**config.mk**
```make
export PLATFORM = asap7
export DESIGN_NAME = sm83_oam_dma
export DESIGN_NICKNAME = d
export VERILOG_FILES = /design/src/rtl/sm83_pkg.sv /design/src/rtl/sm83_oam_dma.sv
export SDC_FILE = /design/constraint.sdc
export NUM_CORES = 1
export LEC_CHECK = 0
export BUFFER_PORTS_ARGS = -buffer_cell BUFx2_ASAP7_75t_R
export CAP_MARGIN = 20
export CORE_UTILIZATION = 51
export CORNER = WC
export CTS_BUF_LIST = BUFx8_ASAP7_75t_R
export DETAILED_ROUTE_END_ITERATION = 16
export PLACE_DENSITY_LB_ADDON = 0.08
export SYNTH_ARGS = -nofsm -noshare
export SYNTH_HDL_FRONTEND = slang
export SYNTH_SLANG_ARGS = --single-unit
```
**constraint.sdc**
```tcl
# times in ps, capacitances in fF
create_clock -name clk -period 430 [get_ports clk]
set_input_delay 43 -clock clk [delete_from_list [all_inputs] [get_ports clk]]
set_output_delay 43 -clock clk [all_outputs]
set_load 2 [all_outputs]
```
**src/rtl/sm83_pkg.sv**
```systemverilog
// rtl/sm83_pkg.sv - shared types and constants for the sm83 OAM DMA block
package sm83_pkg;

    typedef logic [15:0] addr_t;
    typedef logic [7:0]  data_t;

    typedef enum logic [1:0] {
        DMA_IDLE,
        DMA_DELAY,
        DMA_READ,
        DMA_WRITE
    } dma_state_t;

    localparam addr_t DMA_REG_ADDR    = 16'hFF46;
    localparam addr_t OAM_BASE        = 16'hFE00;
    localparam int    DMA_XFER_LEN    = 160;
    localparam int    DMA_START_DELAY = 1;

    // Pages E0..FF mirror C0..DF (echo RAM), so they fold back by 0x20.
    function automatic data_t dma_src_hi(input data_t reg_val);
        return (reg_val <= 8'hDF) ? reg_val : data_t'(reg_val - 8'h20);
    endfunction

endpackage

```
**src/rtl/sm83_oam_dma.sv**
```systemverilog
// rtl/sm83_oam_dma.sv - OAM DMA engine and core/bus master mux
module sm83_oam_dma #(
    parameter sm83_pkg::addr_t DMA_REG_ADDR = sm83_pkg::DMA_REG_ADDR,
    parameter sm83_pkg::addr_t OAM_BASE     = sm83_pkg::OAM_BASE,
    parameter int              XFER_LEN     = sm83_pkg::DMA_XFER_LEN,
    parameter int              START_DELAY  = sm83_pkg::DMA_START_DELAY
) (
    input  logic            clk,
    input  logic            rst,
    input  sm83_pkg::addr_t core_addr,
    input  sm83_pkg::data_t core_w_data,
    input  logic            core_w_wen,
    output sm83_pkg::data_t core_r_data,
    output sm83_pkg::addr_t bus_addr,
    output sm83_pkg::data_t bus_w_data,
    output logic            bus_w_wen,
    input  sm83_pkg::data_t bus_r_data,
    output logic            dma_active
);
    import sm83_pkg::*;

    localparam dma_state_t START_STATE = (START_DELAY == 0) ? DMA_READ : DMA_DELAY;
    localparam data_t      LAST_IDX    = data_t'(XFER_LEN - 1);
    localparam logic [15:0] DLY_LOAD   = (START_DELAY == 0) ? 16'd0 : 16'(START_DELAY - 1);

    dma_state_t  r_state;
    data_t       r_idx;
    data_t       r_dma_reg;
    data_t       r_byte_q;
    data_t       r_src_hi;
    logic [15:0] r_dly;
    logic        r_active;

    logic        w_reg_hit;
    logic        w_reg_wr;

    assign w_reg_hit  = (core_addr == DMA_REG_ADDR);
    assign w_reg_wr   = w_reg_hit & core_w_wen;
    assign dma_active = r_active;

    always_ff @(posedge clk) begin
        if (rst) begin
            r_state   <= DMA_IDLE;
            r_idx     <= '0;
            r_dma_reg <= 8'hFF;
            r_byte_q  <= '0;
            r_src_hi  <= '0;
            r_dly     <= '0;
            r_active  <= 1'b0;
        end else begin
            if (r_state == DMA_READ) begin
                r_byte_q <= bus_r_data;
            end
            // A register write (re)starts the copy from any state; the bus
            // action of the current cycle has already been presented.
            if (w_reg_wr) begin
                r_dma_reg <= core_w_data;
                r_src_hi  <= dma_src_hi(core_w_data);
                r_idx     <= '0;
                r_dly     <= DLY_LOAD;
                r_state   <= START_STATE;
                r_active  <= 1'b1;
            end else begin
                case (r_state)
                    DMA_DELAY: begin
                        if (r_dly == 16'd0) begin
                            r_state <= DMA_READ;
                        end else begin
                            r_dly <= r_dly - 16'd1;
                        end
                    end
                    DMA_READ: begin
                        r_state <= DMA_WRITE;
                    end
                    DMA_WRITE: begin
                        if (r_idx == LAST_IDX) begin
                            r_idx    <= '0;
                            r_state  <= DMA_IDLE;
                            r_active <= 1'b0;
                        end else begin
                            r_idx   <= r_idx + 8'd1;
                            r_state <= DMA_READ;
                        end
                    end
                    default: begin
                    end
                endcase
            end
        end
    end

    always_comb begin
        bus_addr   = core_addr;
        bus_w_data = core_w_data;
        bus_w_wen  = core_w_wen & ~w_reg_hit;
        case (r_state)
            DMA_DELAY: begin
                bus_addr   = OAM_BASE;
                bus_w_data = r_byte_q;
                bus_w_wen  = 1'b0;
            end
            DMA_READ: begin
                bus_addr   = {r_src_hi, 8'h00} + {8'h00, r_idx};
                bus_w_data = r_byte_q;
                bus_w_wen  = 1'b0;
            end
            DMA_WRITE: begin
                bus_addr   = OAM_BASE + {8'h00, r_idx};
                bus_w_data = r_byte_q;
                bus_w_wen  = 1'b1;
            end
            default: begin
            end
        endcase
    end

    always_comb begin
        core_r_data = bus_r_data;
        if (w_reg_hit) begin
            core_r_data = r_dma_reg;
        end else if (r_active) begin
            core_r_data = 8'hFF;
        end
    end

endmodule

```
# Word level (Yosys, flattened, before mapping)
# Cells that the tools add are included.
# Widths: inputs -> output; s select.
[word_totals]
regBits = 51
memories = 0
elab_cells = 51
mem_bits_rw = 0
mem_bits_ro = 0
inputBits = 35
latchBits = 0
out_inout_bits = 34
[classes]
shifts = 0
eq_ne = 7
n_bitwise = 4
n_lt_le_gt_ge = 1
add_sub_neg = 5
n_mux = 14
mul = 0
n_div = 0
reduce_logical = 12
[op_table]
columns = ["operator", "n"]
rows = [
  ["$pmux 16 s3", 1],
  ["$mux 8", 5],
  ["$add 16x8->16", 1],
  ["$eq 16x16->1 const B", 1],
  ["$logic_not 16->1", 1],
  ["$sub 16x1->16 const B", 1],
  ["$add 10x9->11 const A", 1],
  ["$add 8x1->8 const B", 1],
  ["$eq 8x8->1 const B", 1],
  ["$le 8x8->1 const B", 1],
  ["$reduce_and 2->1", 4],
  ["$sub 8x6->8 const B", 1],
  ["$pmux 2 s3", 1],
  ["$eq 2x2->1 const B", 2],
  ["$mux 1", 4],
  ["$mux 2", 2],
  ["$reduce_bool 2->1", 2],
  ["$reduce_bool 4->1", 1],
  ["$reduce_or 2->1", 2],
  ["$ne 3x3->1 const B", 1],
  ["$reduce_bool 3->1", 1],
  ["$reduce_or 3->1", 1],
  ["$and 1x1->1", 2],
  ["$eq 2x1->1 const B", 1],
  ["other kinds (3)", 4],
]

# Depth between registers and ports, before layout
# Gate-level depths: netlist of run 1.
[depth]
word_depth = 4
ltp_mapped = 7

# Least setup slack after synthesis of run 1
# No wires, ideal clock.
[synth_timing]
path_type = "register -> register"
from = "register r_state[1]"
to = "register r_state[1]"
stages_incl_launch_ff = 7
setup_slack_ps = 8.2
n_path_buf = 2
arrival_ps = 413.9
setup_time_ps = 7.9
required_ps = 422.1
synth_period_minus_slack_ps = 421.8
path_cell_list = "DFFHQNx1 -> BUFx6f -> OR5x1 -> OR3x1 -> OR3x1 -> OA211x2 -> BUFx6f"
[synth_via]
elab_chain_cells = 3
word_cells_on_any_way = 7
[synth_lines]
columns = ["element", "line", "source"]
rows = [
  ["start: declaration", "sm83_oam_dma.sv:26", "dma_state_t r_state;"],
  ["start signal: assignment", "sm83_oam_dma.sv:43", "r_state <= DMA_IDLE;"],
  ["start signal: assignment", "sm83_oam_dma.sv:61", "r_state <= START_STATE;"],
  ["start signal: assignment", "sm83_oam_dma.sv:67", "r_state <= DMA_READ;"],
  ["$eq 2x1->1 / $eq 2x2->1 (equally long branches)", "sm83_oam_dma.sv:64", "case (r_state)"],
  ["$ne 2x2->1 (no source line) / $reduce_bool 3->1 (equally long branches)", "n/a", ""],
  ["$reduce_and 2->1 (no source line)", "n/a", ""],
]
# Several ways; a longest one is shown, not always the timed one.
# A chain may end at the register's enable or synchronous reset.

# Final worst setup path of run 1
[layout_timing]
from = "register r_state[0]"
to = "output bus_w_data[2]"
[layout_via]
elab_chain_cells = 3
word_cells_on_any_way = 5
[layout_lines]
columns = ["element", "line", "source"]
rows = [
  ["$eq 2x2->1 / $eq 2x1->1 (equally long branches)", "sm83_oam_dma.sv:96", "case (r_state)"],
  ["$reduce_or 3->1 (no source line) *", "n/a", ""],
  ["$mux 8 *", "sm83_oam_dma.sv:96", ""],
  ["end: declaration", "sm83_oam_dma.sv:15", "output sm83_pkg::data_t bus_w_data,"],
]
# Mark *: on every way between the ends. The rest lies on a longest branch, timed or not.

==> results of run 1 <==
## worst register-to-register path, stage delays in order (launching register included)
cell and delay (ps):
DFFHQNx1_ASAP7_75t_R 92, AND5x1_ASAP7_75t_R 68, AND4x1_ASAP7_75t_R 86, NOR2x1_ASAP7_75t_R 53, XNOR2x2_ASAP7_75t_R 53, AND2x2_ASAP7_75t_R 28
## cells in the final DEF, fill, tap and decap left out, types with 8 or more instances in the layout
cell type and count:
BUFx2_ASAP7_75t_R 83, DFFHQNx1_ASAP7_75t_R 51, AND2x2_ASAP7_75t_R 12, AOI21x1_ASAP7_75t_R 13, NAND2x1_ASAP7_75t_R 52, AND3x1_ASAP7_75t_R 34, OA211x2_ASAP7_75t_R 19, INVx1_ASAP7_75t_R 38
OR2x2_ASAP7_75t_R 12, AO21x1_ASAP7_75t_R 17, OR3x1_ASAP7_75t_R 8, OA21x2_ASAP7_75t_R 15
## power groups by stage
stage	sequential (mW)	clock (mW)	combinational [mW]
final	0.111	0.0726	0.0214
after detailed placement	0.115	0	0.0216
after floorplan	0.115	0	0.0112
after global placement	0.115	0	0.0216
after global routing	0.110	0.0761	0.0225
after CTS	0.111	0.0732	0.0217
## cell usage after synthesis (all sizes together) (6+ instances only)
cell	n	area share
NAND2	53	0.11
INV	39	0.041
OA21	15	0.037
AND2	13	0.029
AO21	17	0.036
OR3	8	0.017
OR2	12	0.025
AND4	7	0.017
BUF	29	0.055
AND3	34	0.072
DFFHQN	51	0.36
OA211	19	0.053
NOR2	6	0.013
AOI21	13	0.036
## path summary, 6_finish.rpt
| kind | startpoint | to | cells after the start |
|---|---|---|---|
| worst max-delay path | r_state[0] | bus_w_data[2] | 6 |
| worst min-delay path | rst | dma_active | 2 |
| worst max register to register | r_dly[13] | r_dly[4] | 5 |
| worst min register to register | r_src_hi[1] | r_src_hi[1] | 2 |
## repair_timing
item | CTS | global route
setup endpoints to repair | 13 | 13
hold buffers | 0 | 0
resized for setup | 3 | 0
setup buffers | 1 | 1
pin swaps | 0 | 0
cloned | 0 | 1
## routing by layer
metal | share of wire | wire, µm
M7 | 0 | 0
M6 | 0 | 0
M5 | 0.046 | 39
M4 | 0.088 | 75
M3 | 0.47 | 402
M2 | 0.39 | 331
## area by class of cell
type / instances / area share
tap: 66 / 0.0391
multi-input combinational: 227 / 0.463
sequential: 51 / 0.302
timing repair buffer: 89 / 0.139
inverter: 39 / 0.0350
clock inverter: 1 / 0.00118
clock buffer: 6 / 0.0213
## cell families after synthesis
kind of cell | count (synthesis) | share of synthesized area
AO/OA/AOI/OAI | 75 | 0.199
XOR/XNOR | 7 | 0.0270
buffers and inverters | 68 | 0.0964
flip-flops | 51 | 0.358
AND/OR/NAND/NOR | 145 | 0.320
==> results.txt, run 1 <==
fraction of layout instances using a drive strength above 1 - 0.400
Biggest register - r_dly
period utilization - 0.958
Vias - 3143
total power per unit cell area - 4160 nW/µm²
final setup slack of the worst path - 18.0 ps
final hold vios - 0
library cell appearing most often on the critical path - BUFx2_ASAP7_75t_R
ys flop type - DFFHQNx1_ASAP7_75t_R
largest vdd supply drop - 1.68 mV
max reg flops - 16
Core Region - 79.9 µm²
worst-case headroom to the max-slew limit - 0.535
clock insertion delay at the later pin of the skew report - 70 ps
number of buffers inserted by port buffering - 68
initial detailed-routing violation count - 75
reported leakage power - 649 nW
element type at the critical path start - register
Fmax achieved - 2.43 GHz
Seq pwr share - 0.540
Final ANT Viol Nets - 0
category of the worst setup path capture point - primary output
Worst path max stage delay - 82 ps
initial core utilization - 0.521
Slew @ Worst Pin - 149 ps
clock tree from TritonCTS - built
Largest delay share family, worst path - buffers and inverters
final instance area - 49.2 µm²
total placed instance area - 47.8 µm²
antenna diode count - 0
highest fanout seen on the critical path - 12
count of distinct cell types in the synthesized netlist - 28
overall die height - 11.0 µm
setup TNS - 0 ps
M3 Resource Use GR - 0.170
number of nets at the end of the flow - 448
Comb pwr share - 0.105
total nets after synthesis - 381
area occupied by multi-input gates - 22.8 µm²
via count of the first global-routing pass - 3018
clk buf depth - 2
GRT Overall Usage - 0.0845
cell area after synthesis - 41.6 µm²
number of synthesized register bits - 51
RSZ-0062 raised after global routing - false
final standard cell count with taps included and fillers excluded - 479
clock buffer count from CTS - 5
buffers and inverters on the worst path - 3
detailed placer's ending HPWL - 645 µm
number of instances in the synthesized netlist - 346
H-tree levels - 2
status - finished, final reports clean
CTS clk-pin slew, worst paths - 26 ps
clock network fraction of total power - 0.355
total wire length after detailed routing - 848 µm
layout filler cell count - 495
Total Die Area - 122 µm²
Syn. warnings - 1
slowest CP cell - DFFHQNx1_ASAP7_75t_R
leftover overflow at the end of global routing - 0
floorplan die width - 11.0 µm
hold_ws - 18.2 ps
Num Clock Sinks - 51
max cap viols - 0
num ports - 69
routability cong. - 0.529
Layout area overhead - 18.3%
maximum number of pins on one net before global-route repair - 26
class of the tightest hold or removal check - input port to register
first-pass iteration count of the detailed router - 3
maximum clock skew at final layout - 3.90 ps
worst-case register-to-register setup slack - 33 ps
average via count per standard cell - 6.56
drt drc - 0
detail-routed net length per standard cell - 1.77 µm
share of the core filled with cells - 0.616
switching power summed over all nets - 45.2 µW
internal cell power - 159 µW
count of final max-slew check failures - 0
number of cells in the design after placement - 470
proportion of synthesized chip area in sequential cells - 0.358
first-pass GRT wire length - 1350 µm
startpoint-to-endpoint class of the critical path - register to primary output
GRT Max-Usage Layer - M2
Tot Pwr - 205 µW
M2 track utilization from global routing - 0.185
final-report setup violation count - 0
number of rows created at floorplan - 33
routing usage on M4 - 0.0273
combined flip-flop and latch cell area - 14.9 µm²
required time of the worst setup path - 387 ps
Net Sw Frac - 0.221
library cell used as clock root buffer - BUFx8_ASAP7_75t_R
Tmin final - 412 ps
async set or reset register ratio after synthesis - 0
data arrival time at the worst-slack endpoint - 369 ps
setup slack after placement - 17.1 ps
worst path cell trace - BUFx2 > NAND2x2 > BUFx6f > NAND2x1 > OA21x2 > BUFx2
average cell area after synthesis - 0.120 µm²
Note: power is estimated with default switching activity, not from simulation.
==> inputs of run 2 (changes only) <==
--- a/config.mk
+++ b/config.mk
@@ -5,9 +5,10 @@
 export SDC_FILE = /design/constraint.sdc
 export NUM_CORES = 1
 export LEC_CHECK = 0
+export ABC_AREA = 1
 export BUFFER_PORTS_ARGS = -buffer_cell BUFx2_ASAP7_75t_R
 export CAP_MARGIN = 20
-export CORE_UTILIZATION = 51
+export CORE_UTILIZATION = 52
 export CORNER = WC
 export CTS_BUF_LIST = BUFx8_ASAP7_75t_R
 export DETAILED_ROUTE_END_ITERATION = 16
==> constraint.sdc (replaced) <==
# times in ps, capacitances in fF
create_clock -name clk -period 430 [get_ports clk]
set_input_delay 21.5 -clock clk [delete_from_list [all_inputs] [get_ports clk]]
set_output_delay 21.5 -clock clk [all_outputs]
set_load 2 [all_outputs]
==> run 2 against run 1 <==
Compared with the run above:
- synthesized cell count increased by 12%
- clock skew increased by 0.46 ps
- sequential share of layout area decreased by 3.2 points
- power rose by 5.6%
- register-to-register slack gained 4 ps
- global-route usage about the same
- non-clock buffer count is 7 higher
- routed wire length up 4.7%
- utilization increased by 2.1 points
- clock-buffer cell count grew 1
- worst setup slack better by 13 ps
- cell count is 13% higher
- critical endpoint is now bus_addr[12]
- largest cell class unchanged
==> results.txt, run 2 <==
required time of the worst setup path - 409 ps
drt drc - 0
maximum number of pins on one net before global-route repair - 19
final-report setup violation count - 0
worst-case headroom to the max-slew limit - 0.524
num ports - 69
Num Clock Sinks - 51
number of buffers inserted by port buffering - 68
Slew @ Worst Pin - 152 ps
cell area after synthesis - 46.2 µm²
post-CTS setup buffer count - 0
Core Region - 86.3 µm²
floorplan die width - 11.4 µm
routability cong. - 0.553
largest cells by area after synthesis - DFFHQNx1_ASAP7_75t_R 32%, AOI21x1_ASAP7_75t_R 10%, NAND2x1_ASAP7_75t_R 9.3%, INVx1_ASAP7_75t_R 6.0%, AND3x1_ASAP7_75t_R 5.1%
library cell used as clock root buffer - BUFx8_ASAP7_75t_R
number of synthesized register bits - 51
cell type contributing the most total cell area after synthesis - DFFHQNx1_ASAP7_75t_R
CTS clk-pin slew, worst paths - 29 ps
wire length on M3 - 401 µm
total power per unit cell area - 3930 nW/µm²
WL M2 - 382 µm
count of distinct cell types in the synthesized netlist - 31
maximum clock skew at final layout - 4.36 ps
total wire length after detailed routing - 888 µm
RSZ-0062 raised after global routing - false
largest vdd supply drop - 2.19 mV
antenna diode count - 0
setup TNS - 0 ps
ys flop type - DFFHQNx1_ASAP7_75t_R
Syn. warnings - 1
count of final max-slew check failures - 0
fraction of post-synthesis cell area in the top cell type by area - 0.322
clk buf depth - 2
period utilization - 0.927
final standard cell count with taps included and fillers excluded - 542
most common cell in the synthesized netlist - INVx1_ASAP7_75t_R
max reg flops - 16
overall die height - 11.4 µm
number of nets at the end of the flow - 508
GRT Overall Usage - 0.0844
Vias - 3441
class of the tightest hold or removal check - input port to register
detailed placer's ending HPWL - 680 µm
Worst path max stage delay - 102 ps
Total Die Area - 131 µm²
buffers and inverters on the worst path - 2
Layout area overhead - 19.1%
clock network fraction of total power - 0.374
Seq pwr share - 0.512
number of rows created at floorplan - 34
highest fanout seen on the critical path - 14
number of instances in the synthesized netlist - 387
proportion of synthesized chip area in sequential cells - 0.322
first-pass GRT wire length - 1500 µm
most common library cell in the layout ignoring fill and taps - BUFx2_ASAP7_75t_R
element type at the critical path start - register
Largest delay share family, worst path - flip-flops
average cell area after synthesis - 0.119 µm²
average via count per standard cell - 6.35
leftover overflow at the end of global routing - 0
fraction of layout instances using a drive strength above 1 - 0.342
Fmax achieved - 2.51 GHz
total nets after synthesis - 422
Final ANT Viol Nets - 0
Synth top cells by count - 63 x INVx1_ASAP7_75t_R, 51 x DFFHQNx1_ASAP7_75t_R, 49 x NAND2x1_ASAP7_75t_R
status - finished, final reports clean
H-tree levels - 2
detail-routed net length per standard cell - 1.64 µm
switching power summed over all nets - 48.5 µW
data arrival time at the worst-slack endpoint - 377 ps
clock tree from TritonCTS - built
initial detailed-routing violation count - 62
leading cell types in the layout, fill and taps excluded - 95 x BUFx2_ASAP7_75t_R, 62 x INVx1_ASAP7_75t_R, 51 x DFFHQNx1_ASAP7_75t_R, 49 x NAND2x1_ASAP7_75t_R, 40 x AOI21x1_ASAP7_75t_R
category of the worst setup path capture point - primary output
Tmin final - 399 ps
number of cells in the design after placement - 520
internal cell power - 167 µW
reported leakage power - 691 nW
final hold vios - 0
async set or reset register ratio after synthesis - 0
startpoint-to-endpoint class of the critical path - register to primary output
first-pass iteration count of the detailed router - 3
layout filler cell count - 510
Comb pwr share - 0.115
Net Sw Frac - 0.224
slowest CP cell - DFFHQNx1_ASAP7_75t_R
initial core utilization - 0.536
clock buffer count from CTS - 5
Biggest register - r_dly
Routed M4 length - 60 µm
max cap viols - 0
worst path cell trace - AND2x2 > INVx2 > OA22x2 > BUFx2
via count of the first global-routing pass - 3368
clock insertion delay at the later pin of the skew report - 70 ps
-- run 2: cell count changes after synthesis, moves of 7 or more --
| cell | before | now |
|---|---|---|
| BUFx2_ASAP7_75t_R | 24 | 12 |
| OR2x2_ASAP7_75t_R | 12 | 3 |
| AOI21x1_ASAP7_75t_R | 13 | 40 |
| INVx1_ASAP7_75t_R | 39 | 63 |
| OR3x1_ASAP7_75t_R | 8 | 1 |
| NAND3x1_ASAP7_75t_R | 2 | 11 |
| OAI21x1_ASAP7_75t_R | 2 | 13 |
| OA211x2_ASAP7_75t_R | 19 | 0 |
| NOR2x1_ASAP7_75t_R | 6 | 17 |
| AND3x1_ASAP7_75t_R | 34 | 27 |
-- run 2: layout make-up --
class | instances | area, µm² | share of cell area
multi-input cells | 251 | 26.7 | 0.485
repair buffers | 96 | 7.04 | 0.128
well taps | 68 | 1.98 | 0.0360
flip-flops and latches | 51 | 14.9 | 0.270
inverters | 68 | 3.11 | 0.0565
clock inverters | 1 | 0.0875 | 0.00159
clock buffers | 7 | 1.22 | 0.0223
-- run 2: per-layer routing --
| layer | vias to the layer above | share of wire | GRT usage |
|---|---|---|---|
| M7 | - | 0 | 0 |
| M6 | 0 | 0 | 0 |
| M5 | 0 | 0.050 | 0.0317 |
| M4 | 44 | 0.068 | 0.0243 |
| M3 | 144 | 0.45 | 0.156 |
| M2 | 1826 | 0.43 | 0.202 |
| M1 | 1427 | - | - |
-- run 2: repair_timing --
action,in CTS,in global routing
hold buffers,14,0
resized for setup,1,0
endpoints found under the setup margin,8,0
hold endpoints to repair,15,0
-- run 2: worst paths after layout --
path | start | endpoint | slack [ps] | cells after the start
setup / recovery | r_state[1] | bus_addr[12] | 31 | 4
hold reg to reg | r_dma_reg[5] | r_dma_reg[5] | 83 | 1
hold / removal | core_w_data[2] | r_dma_reg[2] | 3 | 3
setup reg to reg | r_dly[1] | r_dly[12] | 36 | 7
-- run 2: logic make-up after synthesis --
kind of cell,count (synthesis),share of synthesized area
AO/OA/AOI/OAI,114,0.277
XOR/XNOR,6,0.0208
AND/OR/NAND/NOR,131,0.280
buffers and inverters,85,0.100
flip-flops,51,0.322
-- run 2: metrics by stage --
stage	hold slack, ps	power (mW)	setup slack (ps)	utilization	instance area (µm²)
final	2.55	0.216	31.4	0.638	55.0
after global routing	1.60	0.221	19.3	0.638	55.0
after CTS	0.717	0.217	30.3	0.638	55.0
after detailed placement	66.4	0.138	41.7	0.611	52.7
after global placement	66.2	0.138	46.8	0.611	52.7
after floorplan	32.8	0.128	13.8	-	46.2
-- run 2: power by group through the flow --
stage / logic, mW / clock network (mW) / registers [mW]
6_report: 0.0248 / 0.0807 / 0.110
5_1_grt: 0.0260 / 0.0847 / 0.110
4_1_cts: 0.0250 / 0.0815 / 0.110
3_5_place_dp: 0.0232 / 0 / 0.115
3_3_place_gp: 0.0232 / 0 / 0.115
2_1_floorplan: 0.0132 / 0 / 0.115
-- run 2: worst reg2reg max path: cells and delay by family (launching register included) --
family          cells  stage delay, ps
buf+inv             1              60
simple gates        4             181
flops               1              90
compound gates      2              38
==> inputs of run 3 (changes only) <==
--- a/config.mk
+++ b/config.mk
@@ -8,7 +8,9 @@
 export ABC_AREA = 1
 export BUFFER_PORTS_ARGS = -buffer_cell BUFx2_ASAP7_75t_R
 export CAP_MARGIN = 20
-export CORE_UTILIZATION = 52
+export CELL_PAD_IN_SITES_DETAIL_PLACEMENT = 1
+export CELL_PAD_IN_SITES_GLOBAL_PLACEMENT = 2
+export CORE_UTILIZATION = 33
 export CORNER = WC
 export CTS_BUF_LIST = BUFx8_ASAP7_75t_R
 export DETAILED_ROUTE_END_ITERATION = 16
==> run 3 against run 2 <==
Compared with the run above:
- non-clock buffer count increased by 6
- flip-flop and latch count unchanged
- sequential power about the same
- fmax decreased by 2.1%
- routed wire length increased by 20%
- worst hold slack got worse by 0.50 ps
==> results.txt, run 3 (synthesized netlist as in run 2, its figures left out) <==
count of cells along the worst register-to-register path - 7
count of final max-slew check failures - 0
CTS clk-pin slew, worst paths - 28 ps
final setup slack of the worst path - 22.9 ps
total wire length after detailed routing - 1070 µm
detailed placer's ending HPWL - 809 µm
Biggest register - r_dly
H-tree levels - 2
GRT Overall Usage - 0.0698
startpoint-to-endpoint class of the critical path - register to primary output
via count of the first global-routing pass - 3390
overall die height - 13.8 µm
initial core utilization - 0.338
number of nets at the end of the flow - 514
number of rows created at floorplan - 43
number of buffers inserted by port buffering - 68
max reg flops - 16
clock buffer count from CTS - 5
total power per unit cell area - 3700 nW/µm²
M3 Resource Use GR - 0.122
max cap viols - 0
Num Clock Sinks - 51
setup slack after placement - 26.9 ps
final hold vios - 0
maximum number of pins on one net before global-route repair - 19
required time of the worst setup path - 409 ps
GRT Max-Usage Layer - M2
reported leakage power - 711 nW
drt drc - 0
largest vdd supply drop - 1.46 mV
detail-routed net length per standard cell - 1.88 µm
routability cong. - 0.544
Vias - 3412
clk buf depth - 2
Total Die Area - 191 µm²
initial detailed-routing violation count - 33
Core Region - 137 µm²
RSZ-0062 raised after global routing - false
final-report setup violation count - 0
category of the worst setup path capture point - primary output
floorplan die width - 13.8 µm
status - finished, final reports clean
Tmin final - 407 ps
most common library cell in the layout ignoring fill and taps - BUFx2_ASAP7_75t_R
library cell used as clock root buffer - BUFx8_ASAP7_75t_R
final standard cell count with taps included and fillers excluded - 566
Slew @ Worst Pin - 119 ps
data arrival time at the worst-slack endpoint - 386 ps
Final ANT Viol Nets - 0
worst-case headroom to the max-slew limit - 0.627
class of the tightest hold or removal check - input port to register
Fmax achieved - 2.46 GHz
first-pass iteration count of the detailed router - 3
highest fanout seen on the critical path - 10
number of cells in the design after placement - 541
leftover overflow at the end of global routing - 0
maximum clock skew at final layout - 3.44 ps
M2 track utilization from global routing - 0.173
first-pass GRT wire length - 1680 µm
leading cell types in the layout, fill and taps excluded - 96 x BUFx2_ASAP7_75t_R, 62 x INVx1_ASAP7_75t_R, 51 x DFFHQNx1_ASAP7_75t_R, 49 x NAND2x1_ASAP7_75t_R, 40 x AOI21x1_ASAP7_75t_R
routing usage on M4 - 0.0241
period utilization - 0.947
antenna diode count - 0
clock insertion delay at the later pin of the skew report - 71 ps
worst-case register-to-register setup slack - 40 ps
num ports - 69
Layout area overhead - 21.3%
average via count per standard cell - 6.03
number of instances on the worst hold path - 3
setup TNS - 0 ps
clock tree from TritonCTS - built
fraction of layout instances using a drive strength above 1 - 0.350
element type at the critical path start - register
## run 3: cell types whose count changed in the layout (fill, tap and decap cells not counted), sizes merged
cell and delta:
BUF +4, INV +2
## run 3: cell type report
class / instances / area [µm²]
repair buffers: 102 / 7.79
inverters: 68 / 3.13
fillers: 904 / 80.6
multi-input cells: 251 / 26.7
well taps: 86 / 2.51
clock buffers: 5 / 0.875
flip-flops and latches: 51 / 14.9
clock inverters: 3 / 0.190
## run 3: report_power, final
| group | total [mW] | internal (mW) | leakage, nW | switching (mW) |
|---|---|---|---|---|
| clock | 0.0716 | 0.0330 | 19.0 | 0.0386 |
| combinational | 0.0255 | 0.0125 | 558 | 0.0124 |
| sequential | 0.110 | 0.110 | 134 | 0.000000590 |
| total | 0.208 | 0.156 | 711 | 0.0510 |
## run 3: repair_timing
| action | in CTS | in global routing |
|---|---|---|
| resized for setup | 3 | 3 |
| setup endpoints to repair | 10 | 9 |
| endpoints found under the hold margin | 19 | 0 |
| hold buffers | 16 | 0 |
| setup buffers | 0 | 1 |
## run 3: final timing paths
check	start	endpoint
worst min-delay path	core_w_data[1]	r_dma_reg[1]
worst min register to register	r_dma_reg[5]	r_dma_reg[5]
worst max-delay path	r_state[0]	bus_addr[8]
worst max register to register	r_dly[1]	r_dly[9]
## run 3: critical path, cell delays in order, from the launching register on
cell and delay (ps):
DFFHQNx1_ASAP7_75t_R 95, INVx1_ASAP7_75t_R 41, NOR2x1_ASAP7_75t_R 34, BUFx2_ASAP7_75t_R 58, AO22x1_ASAP7_75t_R 50, BUFx2_ASAP7_75t_R 34
## run 3: per-layer routing
metal  vias to the layer above  routed length, µm
M1                        1439                  -
M2                        1822                511
M3                         114                451
M4                          37                 64
M5                           0                 38
M6                           0                  0
M7                           -                  0
## run 3: metrics by stage
stage	hold WS [ps]	instance area (µm²)	utilization	power (mW)
detailed placement	66.3	53.6	0.392	0.138
global placement	66.0	53.6	0.392	0.138
CTS	1.00	55.9	0.409	0.210
global route	1.78	56.1	0.410	0.214
floorplan	32.8	46.2	-	0.128
finish	2.05	56.1	0.410	0.208
